<file path="src/rtl/hazard_controller_pkg.sv">
// Shared types and constants for the pipeline hazard controller.
// State encodings, the default register-address width and the control-vector presets live here.
package hazard_controller_pkg;

    localparam int unsigned REGS_WIDTH_DEF = 5;

    typedef enum logic {
        ST_RUN     = 1'b0,
        ST_MD_BUSY = 1'b1
    } md_state_e;

    // Pipeline control vector produced by the priority logic
    typedef struct packed {
        logic pc_en;
        logic if_id_en;
        logic if_id_flush;
        logic id_ex_flush;
        logic ex_hold;
        logic md_busy;
    } hz_ctrl_t;

    localparam hz_ctrl_t CTRL_NORMAL = '{1'b1, 1'b1, 1'b0, 1'b0, 1'b0, 1'b0};
    localparam hz_ctrl_t CTRL_RESET  = '{1'b1, 1'b1, 1'b1, 1'b1, 1'b0, 1'b0};
    localparam hz_ctrl_t CTRL_BRANCH = '{1'b1, 1'b1, 1'b1, 1'b1, 1'b0, 1'b0};
    localparam hz_ctrl_t CTRL_STALL  = '{1'b0, 1'b0, 1'b0, 1'b1, 1'b0, 1'b0};
    localparam hz_ctrl_t CTRL_MD     = '{1'b0, 1'b0, 1'b0, 1'b0, 1'b1, 1'b1};

endpackage

</file>
<file path="src/rtl/hazard_controller_if.sv">
// Pipeline-to-hazard-controller signal bundle.
// The master modport is the pipeline side; the slave modport is the controller.
interface hazard_controller_if #(
    parameter int unsigned REGS_WIDTH = 5,
    parameter int unsigned CNT_W      = 16
);
    logic                  id_use_rs1;
    logic                  id_use_rs2;
    logic [REGS_WIDTH-1:0] id_rs1;
    logic [REGS_WIDTH-1:0] id_rs2;
    logic                  id_is_md;
    logic                  ex_wr_reg;
    logic [REGS_WIDTH-1:0] ex_rd;
    logic                  ex_is_load;
    logic                  mem_wr_reg;
    logic [REGS_WIDTH-1:0] mem_rd;
    logic                  ex_branch_taken;

    logic                  pc_en;
    logic                  if_id_en;
    logic                  if_id_flush;
    logic                  id_ex_flush;
    logic                  ex_hold;
    logic                  md_busy;
    logic [CNT_W-1:0]      stall_cycles;

    modport master (
        output id_use_rs1, id_use_rs2, id_rs1, id_rs2, id_is_md,
               ex_wr_reg, ex_rd, ex_is_load, mem_wr_reg, mem_rd, ex_branch_taken,
        input  pc_en, if_id_en, if_id_flush, id_ex_flush, ex_hold, md_busy, stall_cycles
    );

    modport slave (
        input  id_use_rs1, id_use_rs2, id_rs1, id_rs2, id_is_md,
               ex_wr_reg, ex_rd, ex_is_load, mem_wr_reg, mem_rd, ex_branch_taken,
        output pc_en, if_id_en, if_id_flush, id_ex_flush, ex_hold, md_busy, stall_cycles
    );

endinterface

</file>
<file path="src/rtl/hazard_md_timer.sv">
// Multi-cycle (mul/div) occupancy timer: RUN/MD_BUSY FSM with a down-counter.
// EX is held for MD_LATENCY-1 cycles after the op enters EX.
module hazard_md_timer
    import hazard_controller_pkg::*;
#(
    parameter int unsigned MD_LATENCY = 4
) (
    input  logic clk,
    input  logic rst,
    input  logic start_i,
    output logic md_busy_o
);

    localparam int unsigned CNT_BITS = (MD_LATENCY > 2) ? $clog2(MD_LATENCY) : 1;
    localparam logic [CNT_BITS-1:0] CNT_LOAD = CNT_BITS'(MD_LATENCY - 2);

    md_state_e           state_q;
    logic [CNT_BITS-1:0] md_cnt_q;

    always_ff @(posedge clk) begin
        if (rst) begin
            state_q  <= ST_RUN;
            md_cnt_q <= '0;
        end else begin
            unique case (state_q)
                ST_RUN: begin
                    if (start_i) begin
                        state_q  <= ST_MD_BUSY;
                        md_cnt_q <= CNT_LOAD;
                    end
                end
                ST_MD_BUSY: begin
                    if (md_cnt_q == '0) begin
                        state_q <= ST_RUN;
                    end else begin
                        md_cnt_q <= md_cnt_q - CNT_BITS'(1);
                    end
                end
            endcase
        end
    end

    // Reset forces the idle view immediately, even mid-op
    assign md_busy_o = (state_q == ST_MD_BUSY) && !rst;

endmodule

</file>
<file path="src/rtl/hazard_controller.sv">
// Pipeline hazard controller: load-use / RAW stall detection, branch flush and mul/div hold.
// Define FORWARDING_EN when EX and MEM results are forwarded (only load-use then stalls).
module hazard_controller
    import hazard_controller_pkg::*;
#(
    parameter int unsigned REGS_WIDTH = REGS_WIDTH_DEF,
    parameter int unsigned MD_LATENCY = 4,
    parameter int unsigned CNT_W      = 16
) (
    input  logic                clk,
    input  logic                rst,
    hazard_controller_if.slave  bus
);

    logic [REGS_WIDTH-1:0] rs1;
    logic [REGS_WIDTH-1:0] rs2;
    logic [REGS_WIDTH-1:0] ex_rd;
    logic                  rs1_live;
    logic                  rs2_live;
    logic                  load_use;
    logic                  data_stall;
    logic                  md_busy;
    logic                  md_start;
    hz_ctrl_t              ctrl_c;
    logic [CNT_W-1:0]      stall_cnt_q;
    logic [CNT_W-1:0]      stall_cnt_d;

    assign rs1   = bus.id_rs1;
    assign rs2   = bus.id_rs2;
    assign ex_rd = bus.ex_rd;

    // x0 is never a hazard source
    assign rs1_live = bus.id_use_rs1 && (rs1 != '0);
    assign rs2_live = bus.id_use_rs2 && (rs2 != '0);

    assign load_use = bus.ex_wr_reg && bus.ex_is_load &&
                      ((rs1_live && (rs1 == ex_rd)) || (rs2_live && (rs2 == ex_rd)));

`ifdef FORWARDING_EN
    logic unused_mem;
    assign unused_mem = ^{bus.mem_wr_reg, bus.mem_rd};
    assign data_stall = load_use;
`else
    logic ex_raw;
    logic mem_raw;
    assign ex_raw  = bus.ex_wr_reg &&
                     ((rs1_live && (rs1 == ex_rd)) || (rs2_live && (rs2 == ex_rd)));
    assign mem_raw = bus.mem_wr_reg &&
                     ((rs1_live && (rs1 == bus.mem_rd)) || (rs2_live && (rs2 == bus.mem_rd)));
    assign data_stall = load_use || ex_raw || mem_raw;
`endif

    // A multi-cycle op enters EX only when it is neither stalled nor squashed
    assign md_start = bus.id_is_md && !data_stall && !bus.ex_branch_taken;

    hazard_md_timer #(
        .MD_LATENCY (MD_LATENCY)
    ) u_md_timer (
        .clk       (clk),
        .rst       (rst),
        .start_i   (md_start),
        .md_busy_o (md_busy)
    );

    // Priority: reset > mul/div busy > taken branch > data stall > normal
    always_comb begin
        ctrl_c = CTRL_NORMAL;
        if (rst) begin
            ctrl_c = CTRL_RESET;
        end else if (md_busy) begin
            ctrl_c = CTRL_MD;
        end else if (bus.ex_branch_taken) begin
            ctrl_c = CTRL_BRANCH;
        end else if (data_stall) begin
            ctrl_c = CTRL_STALL;
        end
    end

    assign bus.pc_en       = ctrl_c.pc_en;
    assign bus.if_id_en    = ctrl_c.if_id_en;
    assign bus.if_id_flush = ctrl_c.if_id_flush;
    assign bus.id_ex_flush = ctrl_c.id_ex_flush;
    assign bus.ex_hold     = ctrl_c.ex_hold;
    assign bus.md_busy     = ctrl_c.md_busy;

    // Saturating count of frozen-PC cycles
    always_comb begin
        stall_cnt_d = stall_cnt_q;
        if (!ctrl_c.pc_en && (stall_cnt_q != '1)) begin
            stall_cnt_d = stall_cnt_q + CNT_W'(1);
        end
    end

    always_ff @(posedge clk) begin
        if (rst) begin
            stall_cnt_q <= '0;
        end else begin
            stall_cnt_q <= stall_cnt_d;
        end
    end

    assign bus.stall_cycles = stall_cnt_q;

endmodule
</file>
<file path="src/flat_wrapper.sv">
// flat-port wrapper written by rule: the top's interface ports become plain ports
module hazard_controller_flat import hazard_controller_pkg::*;
#(
    parameter int unsigned REGS_WIDTH = REGS_WIDTH_DEF,
    parameter int unsigned MD_LATENCY = 4,
    parameter int unsigned CNT_W      = 16
)
  (clk, rst, bus_id_use_rs1, bus_id_use_rs2, bus_id_rs1, bus_id_rs2, bus_id_is_md, bus_ex_wr_reg, bus_ex_rd, bus_ex_is_load, bus_mem_wr_reg, bus_mem_rd, bus_ex_branch_taken, bus_pc_en, bus_if_id_en, bus_if_id_flush, bus_id_ex_flush, bus_ex_hold, bus_md_busy, bus_stall_cycles);
  hazard_controller_if #(.REGS_WIDTH(REGS_WIDTH), .CNT_W(CNT_W)) bus_i ();
  input  logic clk;
  input  logic rst;
  input wire logic [$bits(bus_i.id_use_rs1)-1:0] bus_id_use_rs1;
  input wire logic [$bits(bus_i.id_use_rs2)-1:0] bus_id_use_rs2;
  input wire logic [$bits(bus_i.id_rs1)-1:0] bus_id_rs1;
  input wire logic [$bits(bus_i.id_rs2)-1:0] bus_id_rs2;
  input wire logic [$bits(bus_i.id_is_md)-1:0] bus_id_is_md;
  input wire logic [$bits(bus_i.ex_wr_reg)-1:0] bus_ex_wr_reg;
  input wire logic [$bits(bus_i.ex_rd)-1:0] bus_ex_rd;
  input wire logic [$bits(bus_i.ex_is_load)-1:0] bus_ex_is_load;
  input wire logic [$bits(bus_i.mem_wr_reg)-1:0] bus_mem_wr_reg;
  input wire logic [$bits(bus_i.mem_rd)-1:0] bus_mem_rd;
  input wire logic [$bits(bus_i.ex_branch_taken)-1:0] bus_ex_branch_taken;
  output wire logic [$bits(bus_i.pc_en)-1:0] bus_pc_en;
  output wire logic [$bits(bus_i.if_id_en)-1:0] bus_if_id_en;
  output wire logic [$bits(bus_i.if_id_flush)-1:0] bus_if_id_flush;
  output wire logic [$bits(bus_i.id_ex_flush)-1:0] bus_id_ex_flush;
  output wire logic [$bits(bus_i.ex_hold)-1:0] bus_ex_hold;
  output wire logic [$bits(bus_i.md_busy)-1:0] bus_md_busy;
  output wire logic [$bits(bus_i.stall_cycles)-1:0] bus_stall_cycles;
  assign bus_i.id_use_rs1 = bus_id_use_rs1;
  assign bus_i.id_use_rs2 = bus_id_use_rs2;
  assign bus_i.id_rs1 = bus_id_rs1;
  assign bus_i.id_rs2 = bus_id_rs2;
  assign bus_i.id_is_md = bus_id_is_md;
  assign bus_i.ex_wr_reg = bus_ex_wr_reg;
  assign bus_i.ex_rd = bus_ex_rd;
  assign bus_i.ex_is_load = bus_ex_is_load;
  assign bus_i.mem_wr_reg = bus_mem_wr_reg;
  assign bus_i.mem_rd = bus_mem_rd;
  assign bus_i.ex_branch_taken = bus_ex_branch_taken;
  assign bus_pc_en = bus_i.pc_en;
  assign bus_if_id_en = bus_i.if_id_en;
  assign bus_if_id_flush = bus_i.if_id_flush;
  assign bus_id_ex_flush = bus_i.id_ex_flush;
  assign bus_ex_hold = bus_i.ex_hold;
  assign bus_md_busy = bus_i.md_busy;
  assign bus_stall_cycles = bus_i.stall_cycles;
  hazard_controller #(.REGS_WIDTH(REGS_WIDTH), .MD_LATENCY(MD_LATENCY), .CNT_W(CNT_W)) u_core (.clk(clk), .rst(rst), .bus(bus_i));
endmodule
</file>
<file path="config.mk">
export PLATFORM = asap7
export DESIGN_NAME = hazard_controller_flat
export DESIGN_NICKNAME = d
export VERILOG_FILES = /design/src/rtl/hazard_controller_pkg.sv /design/src/rtl/hazard_controller_if.sv /design/src/rtl/hazard_md_timer.sv /design/src/rtl/hazard_controller.sv /design/src/flat_wrapper.sv
export SDC_FILE = /design/constraint.sdc
export NUM_CORES = 1
export LEC_CHECK = 0
export BUFFER_PORTS_ARGS = -buffer_cell BUFx4_ASAP7_75t_R
export CAP_MARGIN = 20
export CELL_PAD_IN_SITES_DETAIL_PLACEMENT = 0
export CELL_PAD_IN_SITES_GLOBAL_PLACEMENT = 2
export CORE_MARGIN = 0.75
export CORE_UTILIZATION = 33
export CORNER = BC
export CTS_BUF_LIST = BUFx8_ASAP7_75t_R
export DETAILED_ROUTE_END_ITERATION = 12
export PLACE_DENSITY_LB_ADDON = 0.1
export SETUP_SLACK_MARGIN = 10.0
export SLEW_MARGIN = 25
export SYNTH_ARGS = -nofsm -noshare
export SYNTH_HDL_FRONTEND = slang
export SYNTH_SLANG_ARGS = --single-unit
</file>
<file path="constraint.sdc">
# times in ps, capacitances in fF
create_clock -name clk -period 271 [get_ports clk]
set_input_delay 13.55 -clock clk [delete_from_list [all_inputs] [get_ports clk]]
set_output_delay 13.55 -clock clk [all_outputs]
set_load 1 [all_outputs]
</file>
=== Word-level counts from Yosys, hierarchy flattened ===
Cells that the tools add are included.

* Add/subtract/negate cells: 2
* Eq/ne operators: 7
* Muxes and demuxes: 10
* Bitwise gates (word level): 1
* Reductions and logical operators: 26

{| class="wikitable"
|+ Operator list
! cell !! number
|-
| two-way mux 6 bit || 4
|-
| == test 5 bit || 4
|-
| adder 16 x 1 -> 16 bit, second input constant || 1
|-
| != test 16 bit, second input constant || 1
|-
| logical AND 1 bit || 14
|-
| nonzero test 5 bit || 2
|-
| logical NOT 1 bit || 4
|-
| logical OR 1 bit || 4
|-
| two-way mux 2 bit || 2
|-
| one-hot mux 2 bit (2 select lines) || 1
|-
| logical NOT 2 bit || 1
|-
| two-way mux 1 bit || 2
|-
| != test 2 x 1 -> 1 bit, second input constant || 1
|-
| != test 2 bit, second input constant || 1
|-
| one-hot mux 1 bit (2 select lines) || 1
|-
| AND reduction 2 bit || 1
|-
| subtractor 2 x 1 -> 2 bit, second input constant || 1
|-
| NOT 1 bit || 1
|}

* Register bits: 19
* Bits of input ports: 29
* Output and inout port bits: 22
* Word-level logic and storage cells: 49

=== Depth between registers and ports, before layout ===
Gate-level depths: netlist of run 1.

* Word-level depth: 13
* Gate-level depth with buffers: 8
* Depth with buffers taken out: 7

=== Modules after synthesis ===
A second synthesis of run 1 with hierarchy kept.

* Cell total of the unflattened synthesis: 158
* Area, all modules: 19.406 µm²

{| class="wikitable"
|+ Modules (own cells, without submodules)
! module !! instances !! cells an instance !! area an instance (µm²) !! sequential area each (µm²)
|-
| hazard_controller || 1 || 144 || 17.365 || 4.666
|-
| hazard_md_timer || 1 || 14 || 2.041 || 0.875
|}

=== Worst setup path before layout of run 1 ===
Ideal clock, no wire load.

* Kind: reg-to-reg
* Start point: register u_core.stall_cnt_q[0] (netlist: u_core.bus.stall_cycles[0])
* End point: register u_core.stall_cnt_q[8] (netlist: u_core.bus.stall_cycles[8])
* Setup time: 15.0 ps
* Arrival time: 227.5 ps
* Data required time: 256.0 ps
* Path slack: 28.5 ps
* Stages on the path, launching flop included: 8
* Path buffers: 0
* Period minus slack after synthesis: 242.5 ps
* Path through: DFFHQNx1 OR4x1 OR3x2 OR4x1 NAND2x1 AOI211x1 XNOR2x2 AND2x2

* Longest elaborated chain between the ends: 2
* Elaborated cells between the ends (all ways): 3
* Those cells by class: 1 x add/sub; 1 x eq/ne; 1 x reduce/logical

{| class="wikitable"
|+ Ends and longest elaborated chain
! what !! RTL line !! source
|-
| from (decl) || hazard_controller.sv:25 || <nowiki>logic [CNT_W-1:0] stall_cnt_q;</nowiki>
|-
| from (signal assigned) || hazard_controller.sv:98 || <nowiki>stall_cnt_q <= stall_cnt_d;</nowiki>
|-
| parallel branches: the longest is 2 deep, another holds adder 16 x 1 -> 16 bit || n/a ||
|}

Several ways; the timed one is not identified.
A chain may end at the register's enable or synchronous reset.

=== Final worst setup path of run 1 ===
* Start point: register u_core.stall_cnt_q[0] (netlist: u_core.bus.stall_cycles[0])
* End point: register u_core.stall_cnt_q[13] (netlist: u_core.bus.stall_cycles[13])

Same word-level chain as after synthesis.

==> out/metrics.cfg, run 1 <==
[status]
status=finished, final reports clean

[setup_path]
critical_path_class=flop to flop
critPathMaxFanout=11
cp_slowest_stage_delay_ps=46
crit_chain=OR4x1, OR3x2, OR4x1, NAND2x1, AO21x1, OR5x1, AND3x2
startpoint_type=flop
crit_slowest_cell=DFFHQNx1
arrival_ps=273
required_ps=297
crit_top_cell=OR4x1
end_kind=flop

[floorplan]
dieArea_sq_um=85.69
ios=51
die-height_microns=9.257
num_rows=28
core_area_sq_um=58.38
initial_core_util_pct=34.02
die_w_microns=9.257

[detailed_routing]
routed_wl_microns=433
drc=0
dr.pass1.iters=3
vias=1590
drt_iter0_markers=27
ant_nets=0
routedWlPerCell_microns=1.634
viasPerCell=6.000

[yosys]
synth-main-ff-cell=DFFHQNx1
avgSynthCellArea_sq_um=0.1289
synthCells=154
ys_types=32
yosysWarningCount=1
async_reset_ff_share_pct=0
yosysSeqAreaShare_pct=27.90
ys_seq_elements=19
synthesis.area_sq_um=19.86
syn_nets=183

[timing]
finalSetupTns_ps=0
rsz0062_at_grt=false
fmax_mhz=4053
fin_crit_sh_pct=91.05
min_period_ps=246.7
relSlewSlack_pct=73.03
tightest_slew_ps=86.30
fin_skew_ps=1.880
hold_viol=0
slew_violations=0
setup_violations=0

[clocking]
clk-insertion-delay-late_ps=34
cts_hold_buf=1
post_cts_resized=0
clock-sinks=19
cts_setup_buffers=0
numCtsBuffers=3
cts_buffer_depth=2
clkTransAtPathRegs_ps=12
cts-root-buf=BUFx8
cts_tree=built
htreeDepth=1

[placement]
gp_congestion=0.5472
detailed_place_hpwl_microns=361.9
place_inst=260
io_buffer_count=49

[cells_and_area]
num-fill-cells=325
fin_cells=265
antennaDiodeCount=0
drive_above_1_share_pct=53.11
synthToLayoutAreaGrowth_pct=37.22
final_nets=239

[grt]
grt.total_usage_pct=6.505
gr-total-overflow=0
grt_pass1_vias=1653
grt_pass1_wl_microns=727
grt_max_degree=14

[power_and_ir_drop]
ir_worst_vdd_mv=2.160
cellLeakagePower_uw=0.01919
powerDensity_nw_per_um2=9342

[run]
cap_violations=0

[hold_path]
hold_path_class=input port to flop

[worst max-delay path: cells and delay by family, from the launching register on]
kind,cells,cell delay [ps]
flops,1,46
simple gates,6,152
compound gates,1,38
[state kept, by name, indices dropped and copies added, names as in the netlist]
| register | flops |
|---|---|
| u_core.bus.stall_cycles | 16 |
| u_core.u_md_timer.md_cnt_q | 2 |
| u_core.u_md_timer.state_q | 1 |
[Yosys cell counts, drive strengths merged (3+ instances only)]
| cell type | number | share of area, % |
|---|---|---|
| AND5 | 3 | 1.8 |
| BUF | 6 | 2.6 |
| AOI211 | 3 | 2.6 |
| DFFHQN | 19 | 28 |
| AND3 | 9 | 4.2 |
| OR3 | 9 | 4.3 |
| XNOR2 | 22 | 18 |
| AND4 | 4 | 2.2 |
| OA21 | 5 | 2.6 |
| AO21 | 9 | 4.0 |
| AND2 | 4 | 1.8 |
| NAND2 | 4 | 1.8 |
| INV | 22 | 4.8 |
| OR2 | 3 | 1.3 |
| OR4 | 8 | 4.3 |
| AOI21 | 4 | 2.3 |
| NOR2 | 6 | 2.6 |
[routing by layer]
layer | routed length, microns | vias to the layer above | track usage, %
M1 | - | 648 | -
M4 | 31 | 23 | 2.694
M7 | 0 | - | 0
M2 | 173 | 843 | 13.69
M5 | 18 | 0 | 2.574
M6 | 0 | 0 | 0
M3 | 209 | 76 | 12.74
[cells by family (layout without fill, tap and decap cells)]
logic type / after synthesis / in the layout / synth area share, %
DFF: 19 / 19 / 27.90
AOI/OAI and AO/OA: 32 / 32 / 20.70
buffers and inverters: 28 / 83 / 7.416
xor gates and xnor gates: 22 / 22 / 17.77
and+or+nand+nor: 53 / 53 / 26.21
[final timing paths]
check	start	to	slack [ps]	cells past startpoint
hold / removal	rst	u_core.u_md_timer.state_q$_SDFF_PP0_	9	3
setup / recovery	u_core.bus.stall_cycles[0]$_SDFFE_PP0P_	u_core.bus.stall_cycles[13]$_SDFFE_PP0P_	24	7
setup reg to reg	u_core.bus.stall_cycles[0]$_SDFFE_PP0P_	u_core.bus.stall_cycles[13]$_SDFFE_PP0P_	24	7
hold reg to reg	u_core.bus.stall_cycles[15]$_SDFFE_PP0P_	u_core.bus.stall_cycles[15]$_SDFFE_PP0P_	41	1
[placed cells by master, fill, tap and decap left out, types with 4 or more instances in the layout]
| master | instances |
|---|---|
| AND3x1 | 6 |
| XNOR2x2 | 22 |
| OR4x1 | 5 |
| OR3x1 | 7 |
| AO21x1 | 9 |
| DFFHQNx1 | 19 |
| NAND2x1 | 4 |
| NOR2x1 | 6 |
| BUFx4 | 49 |
| OA21x2 | 5 |
| AND2x2 | 4 |
| BUFx3 | 7 |
| AOI21x1 | 4 |
| INVx1 | 22 |
[where the power goes]
part           switching, uW  internal, uW
registers               1.12           107
logic                   20.8          36.5
clock network           37.3          51.4
[metrics by stage]
step	hold WS (ps)	instance area [sq um]	worst slack [ps]	util, %	power, uW
after floorplan	29.94	19.86	28.46	-	145.6
after global placement	35.06	26.59	21.82	45.55	168.5
after detailed placement	34.94	26.59	21.35	45.55	169.1
after CTS	9.155	27.25	24.81	46.68	256.1
after global routing	10.07	27.25	18.63	46.68	261.8
final	9.199	27.25	24.27	46.68	254.6
[layout make-up]
type                            instances  area (sq um)  share of cell area [%]
Clock buffer                            3        0.5249                   1.926
Inverter                               22        0.9623                   3.531
Tap cell                               56         1.633                   5.993
Multi-Input combinational cell        107         12.85                   47.14
Timing Repair Buffer                   57         5.686                   20.87
Sequential cell                        19         5.540                   20.33
Clock inverter                          1       0.05832                  0.2140
Power figures use the tool's default switching activity.
==> run 2, diff against run 1 <==
--- a/config.mk
+++ b/config.mk
@@ -16,2 +16,3 @@
 export DETAILED_ROUTE_END_ITERATION = 12
+export MAX_ROUTING_LAYER = M5
 export PLACE_DENSITY_LB_ADDON = 0.1
==> constraint.sdc (replaced) <==
# times in ps, capacitances in fF
create_clock -name clk -period 271 [get_ports clk]
set_input_delay 27.1 -clock clk [delete_from_list [all_inputs] [get_ports clk]]
set_output_delay 27.1 -clock clk [all_outputs]
set_load 1 [all_outputs]
==> run 2 against run 1 <==
- count of clock-buffer cells in the layout unchanged
- final cell count did not move
- critical path depth stayed put
- via count rose by 1.2%
- routed wire length increased by 2.3%
- first-iteration DRC count shrank 15%
- clock power fell by 2.4%
- clock skew shrank 0.70 ps
- non-clock buffer count stayed put
- register-to-register slack got worse by 2 ps
- critical path type unchanged
==> out/metrics.cfg, run 2 (synthesis gave the netlist of run 1 again) <==
[status]
status=finished, final reports clean  ; unchanged

[placement]
io_buffer_count=49  ; unchanged
detailed_place_hpwl_microns=372.7  ; was 361.9 microns
gp_congestion=0.5950  ; was 0.5472
dp_slack_ps=12.44  ; was 21.35 ps

[clocking]
cts-root-buf=BUFx8  ; unchanged
clk-insertion-delay-late_ps=34  ; about the same
post_cts_resized=0  ; unchanged
cts_setup_buffers=0  ; unchanged
cts_tree=built  ; unchanged
numCtsBuffers=3  ; unchanged
cts_buffer_depth=2  ; unchanged
clock-sinks=19  ; unchanged
htreeDepth=1  ; unchanged
cts_hold_buf=0  ; was 1
clkTransAtPathRegs_ps=11  ; was 12 ps

[grt]
grt_pass1_vias=1656  ; was 1653
grt_pass1_wl_microns=735  ; was 727 microns
gr-total-overflow=0  ; unchanged
grt_max_degree=14  ; unchanged
grt.total_usage_pct=8.569  ; was 6.505%

[hold_path]
hold_path_class=input port to flop  ; unchanged

[floorplan]
dieArea_sq_um=85.69  ; unchanged
die-height_microns=9.257  ; unchanged
core_area_sq_um=58.38  ; unchanged
die_w_microns=9.257  ; unchanged
num_rows=28  ; unchanged
ios=51  ; unchanged
initial_core_util_pct=34.02  ; unchanged

[timing]
fin_ws_ps=22.08  ; was 24.27 ps
slew_violations=0  ; unchanged
fmax_mhz=4017  ; was 4053 MHz
setup_violations=0  ; unchanged
fin_skew_ps=1.177  ; was 1.880 ps
min_period_ps=248.9  ; was 246.7 ps
fin_crit_sh_pct=91.85  ; was 91.05%
tightest_slew_ps=70.90  ; was 86.30 ps
finalSetupTns_ps=0  ; unchanged
rsz0062_at_grt=false  ; unchanged
relSlewSlack_pct=77.85  ; was 73.03%
hold_viol=0  ; unchanged

[power_and_ir_drop]
ir_worst_vdd_mv=2.443  ; was 2.160 mV
cellLeakagePower_uw=0.01924  ; was 0.01919 uW
total_power_uw=252.3  ; was 254.6 uW
powerDensity_nw_per_um2=9260  ; was 9342 nW/um^2

[setup_path]
end_kind=flop  ; unchanged
cp_slowest_stage_delay_ps=46  ; about the same
required_ps=298  ; was 297 ps
worst-path-buf-inv=0  ; unchanged
arrival_ps=275  ; was 273 ps
path_delay_family=simple AND/OR/NAND/NOR gates  ; unchanged
startpoint_type=flop  ; unchanged
crit_slowest_cell=DFFHQNx1  ; unchanged
critical_path_class=flop to flop  ; unchanged
crit_chain=OR4x1, OR3x2, OR4x1, NAND2x1, AO21x1, OR5x1, AND3x2  ; unchanged
critPathMaxFanout=11  ; unchanged
crit_top_cell=OR4x1  ; unchanged

[detailed_routing]
vias=1609  ; was 1590
routed_wl_microns=443  ; was 433 microns
routedWlPerCell_microns=1.672  ; was 1.634 microns
dr.pass1.iters=3  ; unchanged
drt_iter0_markers=23  ; was 27
ant_nets=0  ; unchanged
drc=0  ; unchanged
viasPerCell=6.072  ; was 6.000

[cells_and_area]
synthToLayoutAreaGrowth_pct=37.22  ; unchanged
final_nets=239  ; unchanged
drive_above_1_share_pct=52.63  ; was 53.11%
antennaDiodeCount=0  ; unchanged
layout_commonest_cell=BUFx4  ; unchanged
largest_register_ffs=16  ; unchanged
fin_util_pct=46.68  ; unchanged
final_cell_mix=49 x BUFx4, 23 x INVx1, 22 x XNOR2x2  ; was 49 x BUFx4, 22 x INVx1, 22 x XNOR2x2

[run]
cap_violations=0  ; unchanged

==> run 2: cell count changes in the layout (fill, tap and decap cells not counted) <==
cell / change
BUFx3: +1
BUFx2: -1
INVx1: +1
INVx2: -1
==> run 2: worst paths after layout <==
path                                                  from                                       end  slack (ps)  cells past startpoint
setup / recovery   u_core.bus.stall_cycles[0]$_SDFFE_PP0P_  u_core.bus.stall_cycles[13]$_SDFFE_PP0P_          22                      7
hold / removal                                         rst      u_core.u_md_timer.state_q$_SDFF_PP0_          12                      2
setup reg to reg   u_core.bus.stall_cycles[0]$_SDFFE_PP0P_  u_core.bus.stall_cycles[13]$_SDFFE_PP0P_          22                      7
hold reg to reg   u_core.bus.stall_cycles[15]$_SDFFE_PP0P_  u_core.bus.stall_cycles[15]$_SDFFE_PP0P_          39                      1
==> run 2: per-layer routing <==
metal | routed length, microns | GRT usage, % | up-vias | share of wire [%]
M1 | - | - | 648 | -
M2 | 184 | 14.48 | 851 | 42
M3 | 217 | 13.28 | 87 | 49
M4 | 25 | 1.654 | 23 | 5.6
M5 | 16 | 2.525 | 0 | 3.6
M6 | 0 | - | 0 | 0
M7 | 0 | - | - | 0
==> run 2: final cells by class <==
class | count | area [sq um]
timing repair buffer | 57 | 5.701
sequential | 19 | 5.540
multi-input combinational | 107 | 12.85
clock inverter | 1 | 0.04374
fill | 310 | 31.13
tap | 56 | 1.633
clock buffer | 3 | 0.5249
inverter | 22 | 0.9623
==> run 2: power by group <==
group / leakage (uW) / switching [uW] / internal [uW]
clock network: 0.000473 / 35.5 / 51.1
logic: 0.0156 / 20.9 / 36.2
registers: 0.00313 / 1.11 / 107
total: 0.0192 / 57.5 / 195
==> run 2: per-stage QoR <==
step | instance area, sq um | hold WS (ps) | cells
after floorplan | 19.86 | 37.38 | 154
after global placement | 26.68 | 38.52 | 261
after detailed placement | 26.68 | 39.26 | 261
after CTS | 27.25 | 12.43 | 265
after global routing | 27.25 | 12.49 | 265
final | 27.25 | 12.49 | 265
